<file path="config.mk">
export PLATFORM = asap7
export DESIGN_NAME = mem_arbiter
export DESIGN_NICKNAME = d
export VERILOG_FILES = /design/src/rtl/mem_arbiter_pkg.sv /design/src/rtl/mem_arbiter_lat.sv /design/src/rtl/mem_arbiter.sv
export SDC_FILE = /design/constraint.sdc
export NUM_CORES = 2
export LEC_CHECK = 0
export ABC_AREA = 1
export BUFFER_PORTS_ARGS = -buffer_cell BUFx3_ASAP7_75t_R
export CAP_MARGIN = 20
export CORE_AREA = 3 3 44.2 44.4
export CORNER = BC
export DETAILED_ROUTE_END_ITERATION = 8
export DIE_AREA = 0 0 47.2 47.4
export GPL_TIMING_DRIVEN = 0
export PLACE_DENSITY = 0.66
export SLEW_MARGIN = 10
export SYNTH_ARGS = -nofsm -noshare
export SYNTH_HDL_FRONTEND = slang
export SYNTH_SLANG_ARGS = --single-unit
export TNS_END_PERCENT = 10
</file>
<file path="constraint.sdc">
# times in ps, capacitances in fF
create_clock -name clk -period 270 [get_ports clk]
set_input_delay 13.5 -clock clk [delete_from_list [all_inputs] [get_ports clk]]
set_output_delay 13.5 -clock clk [all_outputs]
set_load 2 [all_outputs]
</file>
<file path="src/rtl/mem_arbiter_pkg.sv">
// Shared types and defaults for the cache-to-memory arbiter: FSM states,
// owner codes, block/word sizes and the round-robin pick rule.
package mem_arbiter_pkg;

    localparam int WORD_SIZE       = 32;
    localparam int BLOCK_SIZE      = 256;
    localparam int MEM_LATENCY_DEF = 4;

    typedef enum logic [1:0] {
        ARB_IDLE   = 2'd0,
        ARB_ACCESS = 2'd1,
        ARB_WAIT   = 2'd2,
        ARB_DONE   = 2'd3
    } arb_state_t;

    typedef enum logic {
        ARB_I = 1'b0,
        ARB_D = 1'b1
    } arb_owner_t;

    // On a tie the requester that was not served last wins.
    function automatic arb_owner_t pick_owner(input logic i_req, input logic d_req,
                                              input arb_owner_t last_grant);
        arb_owner_t winner;
        if (i_req && d_req)
            winner = (last_grant == ARB_I) ? ARB_D : ARB_I;
        else if (d_req)
            winner = ARB_D;
        else
            winner = ARB_I;
        return winner;
    endfunction

endpackage

</file>
<file path="src/rtl/mem_arbiter_lat.sv">
// Loadable down-counter that times the fixed memory latency; last marks
// the cycle in which read data is valid.
module mem_lat_counter #(
    parameter int MAX = 4
) (
    input  logic clk,
    input  logic rst,
    input  logic load,
    input  logic en,
    output logic last
);
    localparam int W = (MAX < 1) ? 1 : $clog2(MAX + 1);

    logic [W-1:0] count;

    always_ff @(posedge clk) begin
        if (rst)
            count <= '0;
        else if (load)
            count <= W'(MAX);
        else if (en && count != '0)
            count <= count - 1'b1;
    end

    assign last = (count == W'(1));

endmodule

</file>
<file path="src/rtl/mem_arbiter.sv">
// Round-robin arbiter sharing one fixed-latency memory block port between
// the icache refill path and the dcache refill/write-back path.
module mem_arbiter
    import mem_arbiter_pkg::*;
#(
    parameter int ADDR_W      = WORD_SIZE,
    parameter int BLOCK_W     = BLOCK_SIZE,
    parameter int MEM_LATENCY = MEM_LATENCY_DEF
) (
    input  logic               clk,
    input  logic               rst,
    input  logic               i_req,
    input  logic [ADDR_W-1:0]  i_addr,
    output logic               i_ready,
    output logic [BLOCK_W-1:0] i_rdata,
    input  logic               d_req,
    input  logic               d_we,
    input  logic [ADDR_W-1:0]  d_addr,
    input  logic [BLOCK_W-1:0] d_wdata,
    output logic               d_ready,
    output logic [BLOCK_W-1:0] d_rdata,
    output logic               mem_en,
    output logic               mem_we,
    output logic [ADDR_W-1:0]  mem_addr,
    output logic [BLOCK_W-1:0] mem_wdata,
    input  logic [BLOCK_W-1:0] mem_rdata,
    output logic               busy
);

    arb_state_t         state, state_next;
    arb_owner_t         owner, last_grant, grant;
    logic               we_q;
    logic [ADDR_W-1:0]  addr_q;
    logic [BLOCK_W-1:0] wdata_q;
    logic               cnt_load, cnt_en, cnt_last;

    assign grant     = pick_owner(i_req, d_req, last_grant);
    assign mem_addr  = addr_q;
    assign mem_wdata = wdata_q;

    mem_lat_counter #(.MAX(MEM_LATENCY)) u_lat (
        .clk  (clk),
        .rst  (rst),
        .load (cnt_load),
        .en   (cnt_en),
        .last (cnt_last)
    );

    always_ff @(posedge clk) begin
        if (rst)
            state <= ARB_IDLE;
        else
            state <= state_next;
    end

    // Every output is a decode of the state and latched registers, so a
    // request change never reaches the memory port in the same cycle.
    always_comb begin
        state_next = state;
        mem_en     = 1'b0;
        mem_we     = 1'b0;
        i_ready    = 1'b0;
        d_ready    = 1'b0;
        busy       = 1'b1;
        cnt_load   = 1'b0;
        cnt_en     = 1'b0;
        case (state)
            ARB_IDLE: begin
                busy = 1'b0;
                if (i_req || d_req)
                    state_next = ARB_ACCESS;
            end
            ARB_ACCESS: begin
                mem_en     = 1'b1;
                mem_we     = we_q;
                cnt_load   = 1'b1;
                state_next = ARB_WAIT;
            end
            ARB_WAIT: begin
                cnt_en = 1'b1;
                if (cnt_last)
                    state_next = ARB_DONE;
            end
            ARB_DONE: begin
                i_ready    = (owner == ARB_I);
                d_ready    = (owner == ARB_D);
                state_next = ARB_IDLE;
            end
            default: state_next = ARB_IDLE;
        endcase
    end

    always_ff @(posedge clk) begin
        if (rst) begin
            owner      <= ARB_I;
            last_grant <= ARB_I;
            we_q       <= 1'b0;
            addr_q     <= '0;
            wdata_q    <= '0;
            i_rdata    <= '0;
            d_rdata    <= '0;
        end else begin
            if (state == ARB_IDLE && (i_req || d_req)) begin
                owner   <= grant;
                we_q    <= (grant == ARB_D) && d_we;
                addr_q  <= (grant == ARB_D) ? d_addr : i_addr;
                wdata_q <= (grant == ARB_D) ? d_wdata : '0;
            end
            // Write-backs return nothing, so neither rdata register moves.
            if (state == ARB_WAIT && cnt_last && !we_q) begin
                if (owner == ARB_D)
                    d_rdata <= mem_rdata;
                else
                    i_rdata <= mem_rdata;
            end
            if (state == ARB_DONE)
                last_grant <= owner;
        end
    end

endmodule

</file>
<file path="asap7_excerpts/config.mk">
# Excerpt of asap7/config.mk
# The design's config.mk overrides what is set with ?=.
export DONT_USE_CELLS          = *x1p*_ASAP7* *xp*_ASAP7*
export DONT_USE_CELLS          += SDF* ICG*
export IO_PLACER_H             ?= M4
export IO_PLACER_V             ?= M5
export MIN_ROUTING_LAYER       ?= M2
export MIN_CLK_ROUTING_LAYER   ?= M4
export MAX_ROUTING_LAYER       ?= M7
</file>
<file path="asap7_excerpts/tech.lef">
# Excerpt of asap7/lef/asap7_tech_1x_201209.lef
LAYER M2
  TYPE ROUTING ;
  DIRECTION HORIZONTAL ;
  WIDTH 0.018 ;
  PITCH 0.045 0.036 ;
END M2
LAYER M3
  TYPE ROUTING ;
  DIRECTION VERTICAL ;
  PITCH 0.036 ;
  WIDTH 0.018 ;
END M3
LAYER M4
  TYPE ROUTING ;
  DIRECTION HORIZONTAL ;
  PITCH 0.048 ;
  WIDTH 0.024 ;
END M4
LAYER M5
  TYPE ROUTING ;
  DIRECTION VERTICAL ;
  PITCH 0.048 ;
  WIDTH 0.024 ;
END M5
LAYER M6
  TYPE ROUTING ;
  DIRECTION HORIZONTAL ;
  PITCH 0.064 ;
  WIDTH 0.032 ;
END M6
LAYER M7
  TYPE ROUTING ;
  DIRECTION VERTICAL ;
  PITCH 0.064 ;
  WIDTH 0.032 ;
  TYPE ROUTING ;
  DIRECTION VERTICAL ;
END M7
# Excerpt of asap7/lef/asap7sc7p5t_28_R_1x_220121a.lef
SITE asap7sc7p5t
  CLASS CORE ;
  SIZE 0.054 BY 0.270 ;
END asap7sc7p5t
</file>
<file path="asap7_excerpts/setRC.tcl">
# Excerpt of asap7/setRC.tcl
# kohm/um and fF/um, for estimates until the routed wires are extracted.
set_layer_rc -layer M2 -resistance 4.62311E-02 -capacitance 1.84542E-01
set_layer_rc -layer M3 -resistance 3.63251E-02 -capacitance 1.53955E-01
set_layer_rc -layer M4 -resistance 2.03083E-02 -capacitance 1.89434E-01
set_layer_rc -layer M5 -resistance 1.93005E-02 -capacitance 1.71593E-01
set_layer_rc -layer M6 -resistance 1.18619E-02 -capacitance 1.76146E-01
set_layer_rc -layer M7 -resistance 1.25311E-02 -capacitance 1.47030E-01
set_wire_rc -signal -resistance 3.23151E-02 -capacitance 1.73323E-01
set_wire_rc -clock -resistance 5.13971E-02 -capacitance 1.44549E-01
</file>
<file path="asap7_excerpts/cells.lib">
/* An excerpt, not the whole library; the values are those that the flow read. Cells: for some kinds
   of gate, the type with the most total area after synthesis. Some cells of the worst setup path
   after synthesis are included. Some of that path's arcs have their delay table, with only the
   index points near the path's slews and loads. Further tables are examples, with their first few
   index points only. Units and nominal conditions, the same in each file, are given once.
   Everything else is left out. */
/* asap7/lib/NLDM/asap7sc7p5t_AO_RVT_FF_nldm_211120.lib.gz */
library (asap7sc7p5t_AO_RVT_FF_nldm_211120) {
  delay_model : table_lookup;
  capacitive_load_unit (1,ff);
  leakage_power_unit : "1pW";
  time_unit : "1ps";
  voltage_unit : "1V";
  nom_temperature : 0;
  nom_voltage : 0.77;
  operating_conditions (PVT_0P77V_0C) {
    process : 1;
    temperature : 0;
    voltage : 0.77;
  }
  lu_table_template (delay_template_7x7_x1) {
    variable_1 : input_net_transition;
    variable_2 : total_output_net_capacitance;
  }
  cell (AOI21x1_ASAP7_75t_R) {
    area : 0.11664;
    leakage_power () {
      value : 80.7926;
    }
    pin (Y) {
      direction : output;
      function : "(!A1 * !B) + (!A2 * !B)";
      timing () {
        related_pin : "A1";
        timing_sense : negative_unate;
        timing_type : combinational;
        cell_rise (delay_template_7x7_x1) {
          index_1 ("10, 20, 40");
          index_2 ("0.36, 0.72");
          values ( \
            "6.90835, 8.06032", \
            "8.19471, 9.52115", \
            "10.0914, 11.7436" \
          );
        }
      }
    }
    pin (A1) {
      direction : input;
      capacitance : 1.23979;
    }
    pin (A2) {
      direction : input;
      capacitance : 1.08977;
    }
    pin (B) {
      direction : input;
      capacitance : 1.24162;
    }
  }
}
/* asap7/lib/NLDM/asap7sc7p5t_INVBUF_RVT_FF_nldm_220122.lib.gz */
library (asap7sc7p5t_INVBUF_RVT_FF_nldm_211120) {
  lu_table_template (delay_template_7x7_x1) {
    variable_1 : input_net_transition;
    variable_2 : total_output_net_capacitance;
  }
  cell (BUFx6f_ASAP7_75t_R) {
    area : 0.1458;
    pin (Y) {
      direction : output;
      function : "A";
      timing () {
        related_pin : "A";
        timing_sense : positive_unate;
        timing_type : combinational;
        cell_rise (delay_template_7x7_x1) {
          index_1 ("10, 20, 40, 80");
          index_2 ("5.76, 11.52, 23.04");
          values ( \
            "14.4453, 17.3573, 22.7503", \
            "17.0001, 19.9247, 25.3504", \
            "20.5212, 23.5191, 28.9429", \
            "25.1298, 28.2278, 33.6601" \
          );
        }
      }
    }
    pin (A) {
      direction : input;
      capacitance : 1.33316;
    }
  }
  cell (INVx1_ASAP7_75t_R) {
    area : 0.04374;
    leakage_power () {
      value : 32.6162;
    }
    pin (Y) {
      direction : output;
      function : "!A";
    }
    pin (A) {
      direction : input;
      capacitance : 0.683716;
    }
  }
  cell (INVx3_ASAP7_75t_R) {
    area : 0.0729;
    pin (Y) {
      direction : output;
      function : "!A";
      timing () {
        related_pin : "A";
        timing_sense : negative_unate;
        timing_type : combinational;
        cell_fall (delay_template_7x7_x1) {
          index_1 ("40, 80, 160");
          index_2 ("5.76, 11.52, 23.04");
          values ( \
            "14.8628, 21.7159, 32.1808", \
            "18.9832, 28.1473, 41.9186", \
            "23.78, 36.1412, 54.7289" \
          );
        }
      }
    }
    pin (A) {
      direction : input;
      capacitance : 1.95945;
    }
  }
}
/* asap7/lib/NLDM/asap7sc7p5t_OA_RVT_FF_nldm_211120.lib.gz */
library (asap7sc7p5t_OA_RVT_FF_nldm_211120) {
  lu_table_template (delay_template_7x7_x1) {
    variable_1 : input_net_transition;
    variable_2 : total_output_net_capacitance;
  }
  cell (OAI21x1_ASAP7_75t_R) {
    area : 0.11664;
    leakage_power () {
      value : 91.5746;
    }
    pin (Y) {
      direction : output;
      function : "(!A1 * !A2) + (!B)";
      timing () {
        related_pin : "A2";
        timing_sense : negative_unate;
        timing_type : combinational;
        cell_fall (delay_template_7x7_x1) {
          index_1 ("5, 10, 20, 40");
          index_2 ("0.72, 1.44");
          values ( \
            "6.1407, 7.62529", \
            "7.03989, 8.62288", \
            "8.36556, 10.1542", \
            "10.1684, 12.3779" \
          );
        }
      }
    }
    pin (A1) {
      direction : input;
      capacitance : 1.23921;
    }
    pin (A2) {
      direction : input;
      capacitance : 1.07892;
    }
    pin (B) {
      direction : input;
      capacitance : 1.37889;
    }
  }
}
/* asap7/lib/NLDM/asap7sc7p5t_SIMPLE_RVT_FF_nldm_211120.lib.gz */
library (asap7sc7p5t_SIMPLE_RVT_FF_nldm_250407) {
  lu_table_template (delay_template_7x7) {
    variable_1 : input_net_transition;
    variable_2 : total_output_net_capacitance;
  }
  cell (NAND2x2_ASAP7_75t_R) {
    area : 0.1458;
    pin (Y) {
      direction : output;
      function : "(!A) + (!B)";
      timing () {
        related_pin : "B";
        timing_sense : negative_unate;
        timing_type : combinational;
        cell_rise (delay_template_7x7) {
          index_1 ("5, 10, 20");
          index_2 ("2.88, 5.76, 11.52, 23.04, 46.08");
          values ( \
            "8.44249, 12.4331, 20.1678, 35.4578, 65.9191", \
            "10.0419, 14.0515, 21.8378, 37.182, 67.673", \
            "12.9648, 17.418, 25.23, 40.6147, 71.1516" \
          );
        }
      }
    }
    pin (A) {
      direction : input;
      capacitance : 2.09909;
    }
    pin (B) {
      direction : input;
      capacitance : 2.22176;
    }
  }
  cell (NAND3x1_ASAP7_75t_R) {
    area : 0.16038;
    cell_leakage_power : 109.163;
    leakage_power () {
      value : 109.163;
    }
    pin (Y) {
      direction : output;
      function : "(!A) + (!B) + (!C)";
    }
    pin (A) {
      direction : input;
      capacitance : 1.42068;
    }
    pin (B) {
      direction : input;
      capacitance : 1.38196;
    }
    pin (C) {
      direction : input;
      capacitance : 1.33341;
    }
  }
}
/* asap7/lib/NLDM/asap7sc7p5t_SEQ_RVT_FF_nldm_220123.lib */
library (asap7sc7p5t_SEQ_RVT_FF_nldm_220123) {
  power_lut_template (passive_power_template_7x1) {
    variable_1 : input_transition_time;
  }
  cell (DFFHQNx1_ASAP7_75t_R) {
    area : 0.2916;
    leakage_power () {
      value : 150.698;
    }
    pin (QN) {
      direction : output;
      function : "IQN";
    }
    pin (CLK) {
      direction : input;
      capacitance : 0.52201;
      internal_power () {
        when : "(!D * !QN)";
        fall_power (passive_power_template_7x1) {
          index_1 ("5, 10");
          values ( \
            "0.729938, 0.724046" \
          );
        }
      }
    }
    pin (D) {
      direction : input;
      capacitance : 0.62135;
    }
    ff (IQN,IQNN) {
      clocked_on : "CLK";
      next_state : "!D";
    }
  }
}
</file>
# [Use of the excerpt's cells after synthesis]
[synth_cells_by_type] lib_cell="DFFHQNx1" count=808 area_um2=235.613
[synth_cells_by_type] lib_cell="AOI21x1" count=803 area_um2=93.662
[synth_cells_by_type] lib_cell="NAND3x1" count=514 area_um2=82.435
[synth_cells_by_type] lib_cell="OAI21x1" count=512 area_um2=59.720
[synth_cells_by_type] lib_cell="INVx1" count=838 area_um2=36.654
[synth_cells_by_type] lib_cell="BUFx6f" count=63 area_um2=9.185
[synth_cells_by_type] lib_cell="NAND2x2" count=3 area_um2=0.437
[synth_cells_by_type] lib_cell="INVx3" count=2 area_um2=0.146
[synth_cells_by_type] lib_cell="types not in the excerpt (14)" count=961 area_um2=84.010
[synth_cells_by_type] lib_cell="total" count=4504 area_um2=601.862

# [Worst setup path after synthesis, arc by arc]
# OpenSTA, ideal clock, no wires.
[synth_path_start] path_type="register to register" launch_clock_arrival_ps=0.0
[synth_arcs] lib_cell="DFFHQNx1" pins="CLK -> QN" edge_in_out="rise -> rise" input_transition_ps=0.0 load_cap_fF=6.93 arc_delay_ps=53.3 out_arrival_ps=53.3
[synth_arcs] lib_cell="INVx3" pins="A -> Y" edge_in_out="rise -> fall" input_transition_ps=48.5 load_cap_fF=5.79 arc_delay_ps=15.8 out_arrival_ps=69.1
[synth_arcs] lib_cell="NAND2x2" pins="B -> Y" edge_in_out="fall -> rise" input_transition_ps=19.9 load_cap_fF=3.29 arc_delay_ps=13.6 out_arrival_ps=82.7
[synth_arcs] lib_cell="NOR2x1" pins="B -> Y" edge_in_out="rise -> fall" input_transition_ps=15.6 load_cap_fF=2.22 arc_delay_ps=12.5 out_arrival_ps=95.2
[synth_arcs] lib_cell="NAND2x2" pins="B -> Y" edge_in_out="fall -> rise" input_transition_ps=17.9 load_cap_fF=13.47 arc_delay_ps=27.1 out_arrival_ps=122.3
[synth_arcs] lib_cell="BUFx6f" pins="A -> Y" edge_in_out="rise -> rise" input_transition_ps=46.4 load_cap_fF=12.82 arc_delay_ps=24.9 out_arrival_ps=147.2
[synth_arcs] lib_cell="BUFx6f" pins="A -> Y" edge_in_out="rise -> rise" input_transition_ps=17.1 load_cap_fF=10.78 arc_delay_ps=18.8 out_arrival_ps=166.0
[synth_arcs] lib_cell="OAI21x1" pins="A2 -> Y" edge_in_out="rise -> fall" input_transition_ps=14.3 load_cap_fF=1.24 arc_delay_ps=8.8 out_arrival_ps=174.8
[synth_arcs] lib_cell="AOI21x1" pins="A1 -> Y" edge_in_out="fall -> rise" input_transition_ps=13.9 load_cap_fF=0.62 arc_delay_ps=8.3 out_arrival_ps=183.1
[synth_path_end] arrival_ps=183.1 required_ps=256.1 setup_slack_ps=73.0

==> results_dict.tcl <==
set metrics [dict create \
    gr-usage-all-layers_pct 13.3 \
    ys_ff_latch 808 \
    slew_violations 0 \
    seqPwrFrac_pct 41.7 \
    cpPeakStageDelay_ps 54 \
    num_vias 61280 \
    p_leak_uw 0.674 \
    drive_above_1_share_pct 53.6 \
    cp_max_fo 10 \
    synthDistinctLibCells 22 \
    p_int_uw 7950 \
    synth.avg_cell_area_um2 0.134 \
    rsz0062_at_grt "false" \
    synth_ff_type "DFFHQNx1" \
    synth_xor_area_share_pct 0.0266 \
    synth_top_area_share_pct 39.1 \
    core_mm2 0.00169 \
    synth_compound_area_share_pct 26.6 \
    worstPathCellList "INVx3 > NAND3x1 > NOR2x1 > BUFx2 > BUFx2 > BUFx3 > NAND3x1 > BUFx2 > AOI21x1 > BUFx2" \
    fin_skew_ps 11.1 \
    end_kind "flip-flop" \
    cp_top_family "buffers and inverters" \
    cp_num_buf_inv 6 \
    pin_count 1386 \
    synth_comb_area_leader "compound AO/OA/AOI/OAI gates" \
    seqCellArea_um2 236 \
    ys_seq_area_share_pct 39.1 \
    dieArea_mm2 0.00224 \
    reg2reg_to "d_rdata[58]$_SDFFE_PP0P_" \
    hold_end "mem_addr[6]$_SDFFE_PP0P_" \
    final_util_pct 56.8 \
    syn-num-nets 5085 \
    grt_pass1_wl_mm 34.8 \
    drt-initial-drc-count 827 \
    placement_rows 152 \
    insertion_delay_ps 83 \
    hold_viol 305 \
    power_frac_clock_pct 32.6 \
    path_common_cell "BUFx2" \
    hold_path_depth 5 \
    synth_most_common_cell "INVx1" \
    synthTopCellsByArea "DFFHQNx1, AOI21x1, NAND3x1" \
    nFillCells 7739 \
    comb_power_share_pct 25.7 \
    clk_pin_slew_ps 14 \
    viasPerCell 6.69 \
    yosys.area_share.simple_pct 22.0 \
    hold_ws_ps -34.6 \
    power.density_mw_per_mm2 11900 \
    drcViolationCount 0 \
    drtPass1Iterations 4 \
    wl_m4_mm 4.84 \
    fin_tns_setup_ps 0 \
    ctsRootBufferMaster "BUFx8" \
    min_period_ps 264 \
    grt_overflow 0 \
    dp_cells 6269 \
    swShare_pct 30.2 \
    nNetsFinal 9320 \
    worstHoldStart "i_addr[6]" \
    startpoint_type "flip-flop" \
    multi_input_area_um2 293 \
    die_x_um 47.2 \
    io_buffers 1384 \
    n_antenna_cell 0 \
    areaGrowthSynthToFinish_pct 59.3 \
    worst_slew_pin_slew_ps 104 \
    violations "hold timing" \
    cap_violations 0 \
    finalWorstSetupSlack_ps 5.52 \
    period_share_pct 98.0 \
    hold_class "input pin to flip-flop" \
    clock-sinks 808 \
    m3_length_mm 12.3 \
    setup_viol 0 \
    status "complete, but fails checks" \
    m2_length_mm 8.49 \
    gp_congestion 0.638 \
    cts_tree "done" \
    wire_per_inst_um 3.08 \
    synth_adder_area_share_pct 0 \
    critPathKind "flip-flop to flip-flop" \
    r2r_cells 10 \
    ys.warnings.count 1 \
    syn_inst 4504 \
    drt_wl_total_mm 28.2 \
    p_sw_uw 3430 \
    ff2ff_setup_slack_ps 6 \
    slew-limit-headroom_pct 67.4 \
    worstPathArrival_ps 334 \
    start_util_pct 35.6 \
    post-place-ws_ps 18.4 \
    synth_area_um2 602 \
    fmax_ghz 3.78 \
    ys_top_cells_by_count "INVx1, DFFHQNx1, AOI21x1" \
    grt_start_max_net_pins 29 \
    instances_no_fill 9157 \
    die_h_um 47.4 \
    h-tree-depth 2 \
    detail-route-antenna-nets 0 \
    grt_pass1_vias 47840 \
    place_hpwl_mm 21.2 \
    synth_top_area_cell "DFFHQNx1" \
    clock_path_buffers 3 \
    slowest_stage "DFFHQNx2" \
    synthArstFlopShare_pct 0 \
    timing.rr.start "state[1]$_SDFFE_PP0P_" \
    ir_drop_v 0.00674 \
    cts_made_buffers 46 \
    cp_data_required_time_ps 339 \
]
[cell families (layout without fill, tap and decap cells)]
group           Yosys count  in the layout
compound gates         1386           1386
xor+xnor                  1              1
buf+inv                1228           5500
flops                   808            808
simple gates           1081           1081
[worst max-delay path by stage]
stage                                startpoint                   endpoint  cells after the start
after floorplan           state[1]$_SDFFE_PP0P_  i_rdata[135]$_SDFFE_PP0P_                      8
after global placement    state[1]$_SDFFE_PP0P_  d_rdata[165]$_SDFFE_PP0P_                      8
after detailed placement  state[1]$_SDFFE_PP0P_  d_rdata[165]$_SDFFE_PP0P_                      8
after CTS                    owner$_SDFFE_PP0P_                    i_ready                      5
final                     state[1]$_SDFFE_PP0P_   d_rdata[58]$_SDFFE_PP0P_                     10
after global routing      state[1]$_SDFFE_PP0P_  i_rdata[176]$_SDFFE_PP0P_                     10
[metal layers]
layer / vias to the layer above / part of all wire, % / global-route usage [%]
M1: 22693 / - / -
M2: 32484 / 30 / 24.9
M3: 4899 / 44 / 23.0
M4: 1156 / 17 / 10.3
M5: 32 / 8.9 / 8.05
M6: 16 / 0.26 / 0.307
M7: - / 0.050 / 0.0588
[metrics by stage]
stage	cell area [µm²]	power [µW]
final	959	11400
after global routing	959	11600
after CTS	847	10900
after detailed placement	734	6920
after global placement	734	6910
after floorplan	602	6130
[cell usage in the layout (no fill, tap or decap)]
| cell type | instances |
|---|---|
| AND2x4 | 1 |
| AND3x1 | 2 |
| AO21x1 | 33 |
| AOI211x1 | 2 |
| AOI21x1 | 803 |
| BUFx12 | 3 |
| BUFx12f | 15 |
| BUFx16f | 42 |
| BUFx2 | 3061 |
| BUFx24 | 3 |
| BUFx3 | 1442 |
| BUFx4 | 2 |
| BUFx4f | 11 |
| BUFx6f | 63 |
| BUFx8 | 5 |
| CKINVDCx12 | 2 |
| CKINVDCx5p33 | 2 |
| CKINVDCx6p67 | 1 |
| DFFHQNx1 | 807 |
| DFFHQNx2 | 1 |
| INVx1 | 838 |
| INVx3 | 7 |
| INVx5 | 2 |
| INVx6 | 1 |
| NAND2x1 | 550 |
| NAND2x2 | 3 |
| NAND3x1 | 514 |
| NOR2x1 | 10 |
| NOR2x2 | 1 |
| OA21x2 | 36 |
| OAI21x1 | 512 |
| XNOR2x2 | 1 |
[power by group through the flow]
stage	clock network, µW	registers, µW	logic, µW
2_1_floorplan	0	4890	1240
3_3_place_gp	0	4900	2020
3_5_place_dp	0	4900	2020
4_1_cts	3710	4750	2450
5_1_grt	3830	4750	3010
6_report	3710	4750	2920
[layout make-up]
class,instances,area share (%)
Timing Repair Buffer,4189,33.9
Tap cell,381,1.16
Buffer,386,3.81
Clock buffer,72,1.89
Clock inverter,13,0.254
Sequential cell,808,24.6
Inverter,840,3.84
Multi-Input combinational cell,2468,30.5
[what timing repair did]
| item | 4_1_cts | 5_1_grt |
|---|---|---|
| gates resized for setup | 2 | 1 |
| setup endpoints to repair | 2 | 30 |
| hold buffers | 1274 | 1530 |
| setup buffers | 0 | 1 |
| hold endpoints to repair | 807 | 718 |
[worst register-to-register path: cells and delay by family, from the launching register on]
kind / cells / stage delay (ps)
compound gates: 1 / 8
buf+inv: 6 / 157
flops: 1 / 54
simple gates: 3 / 32
[registers in the layout (all words and copies together), names as in the netlist]
register     count
i_rdata        256
u_lat.count      3
we_q             1
mem_addr        32
mem_wdata      256
last_grant       1
owner            1
state            2
d_rdata        256
Power figures use the tool's default switching activity.
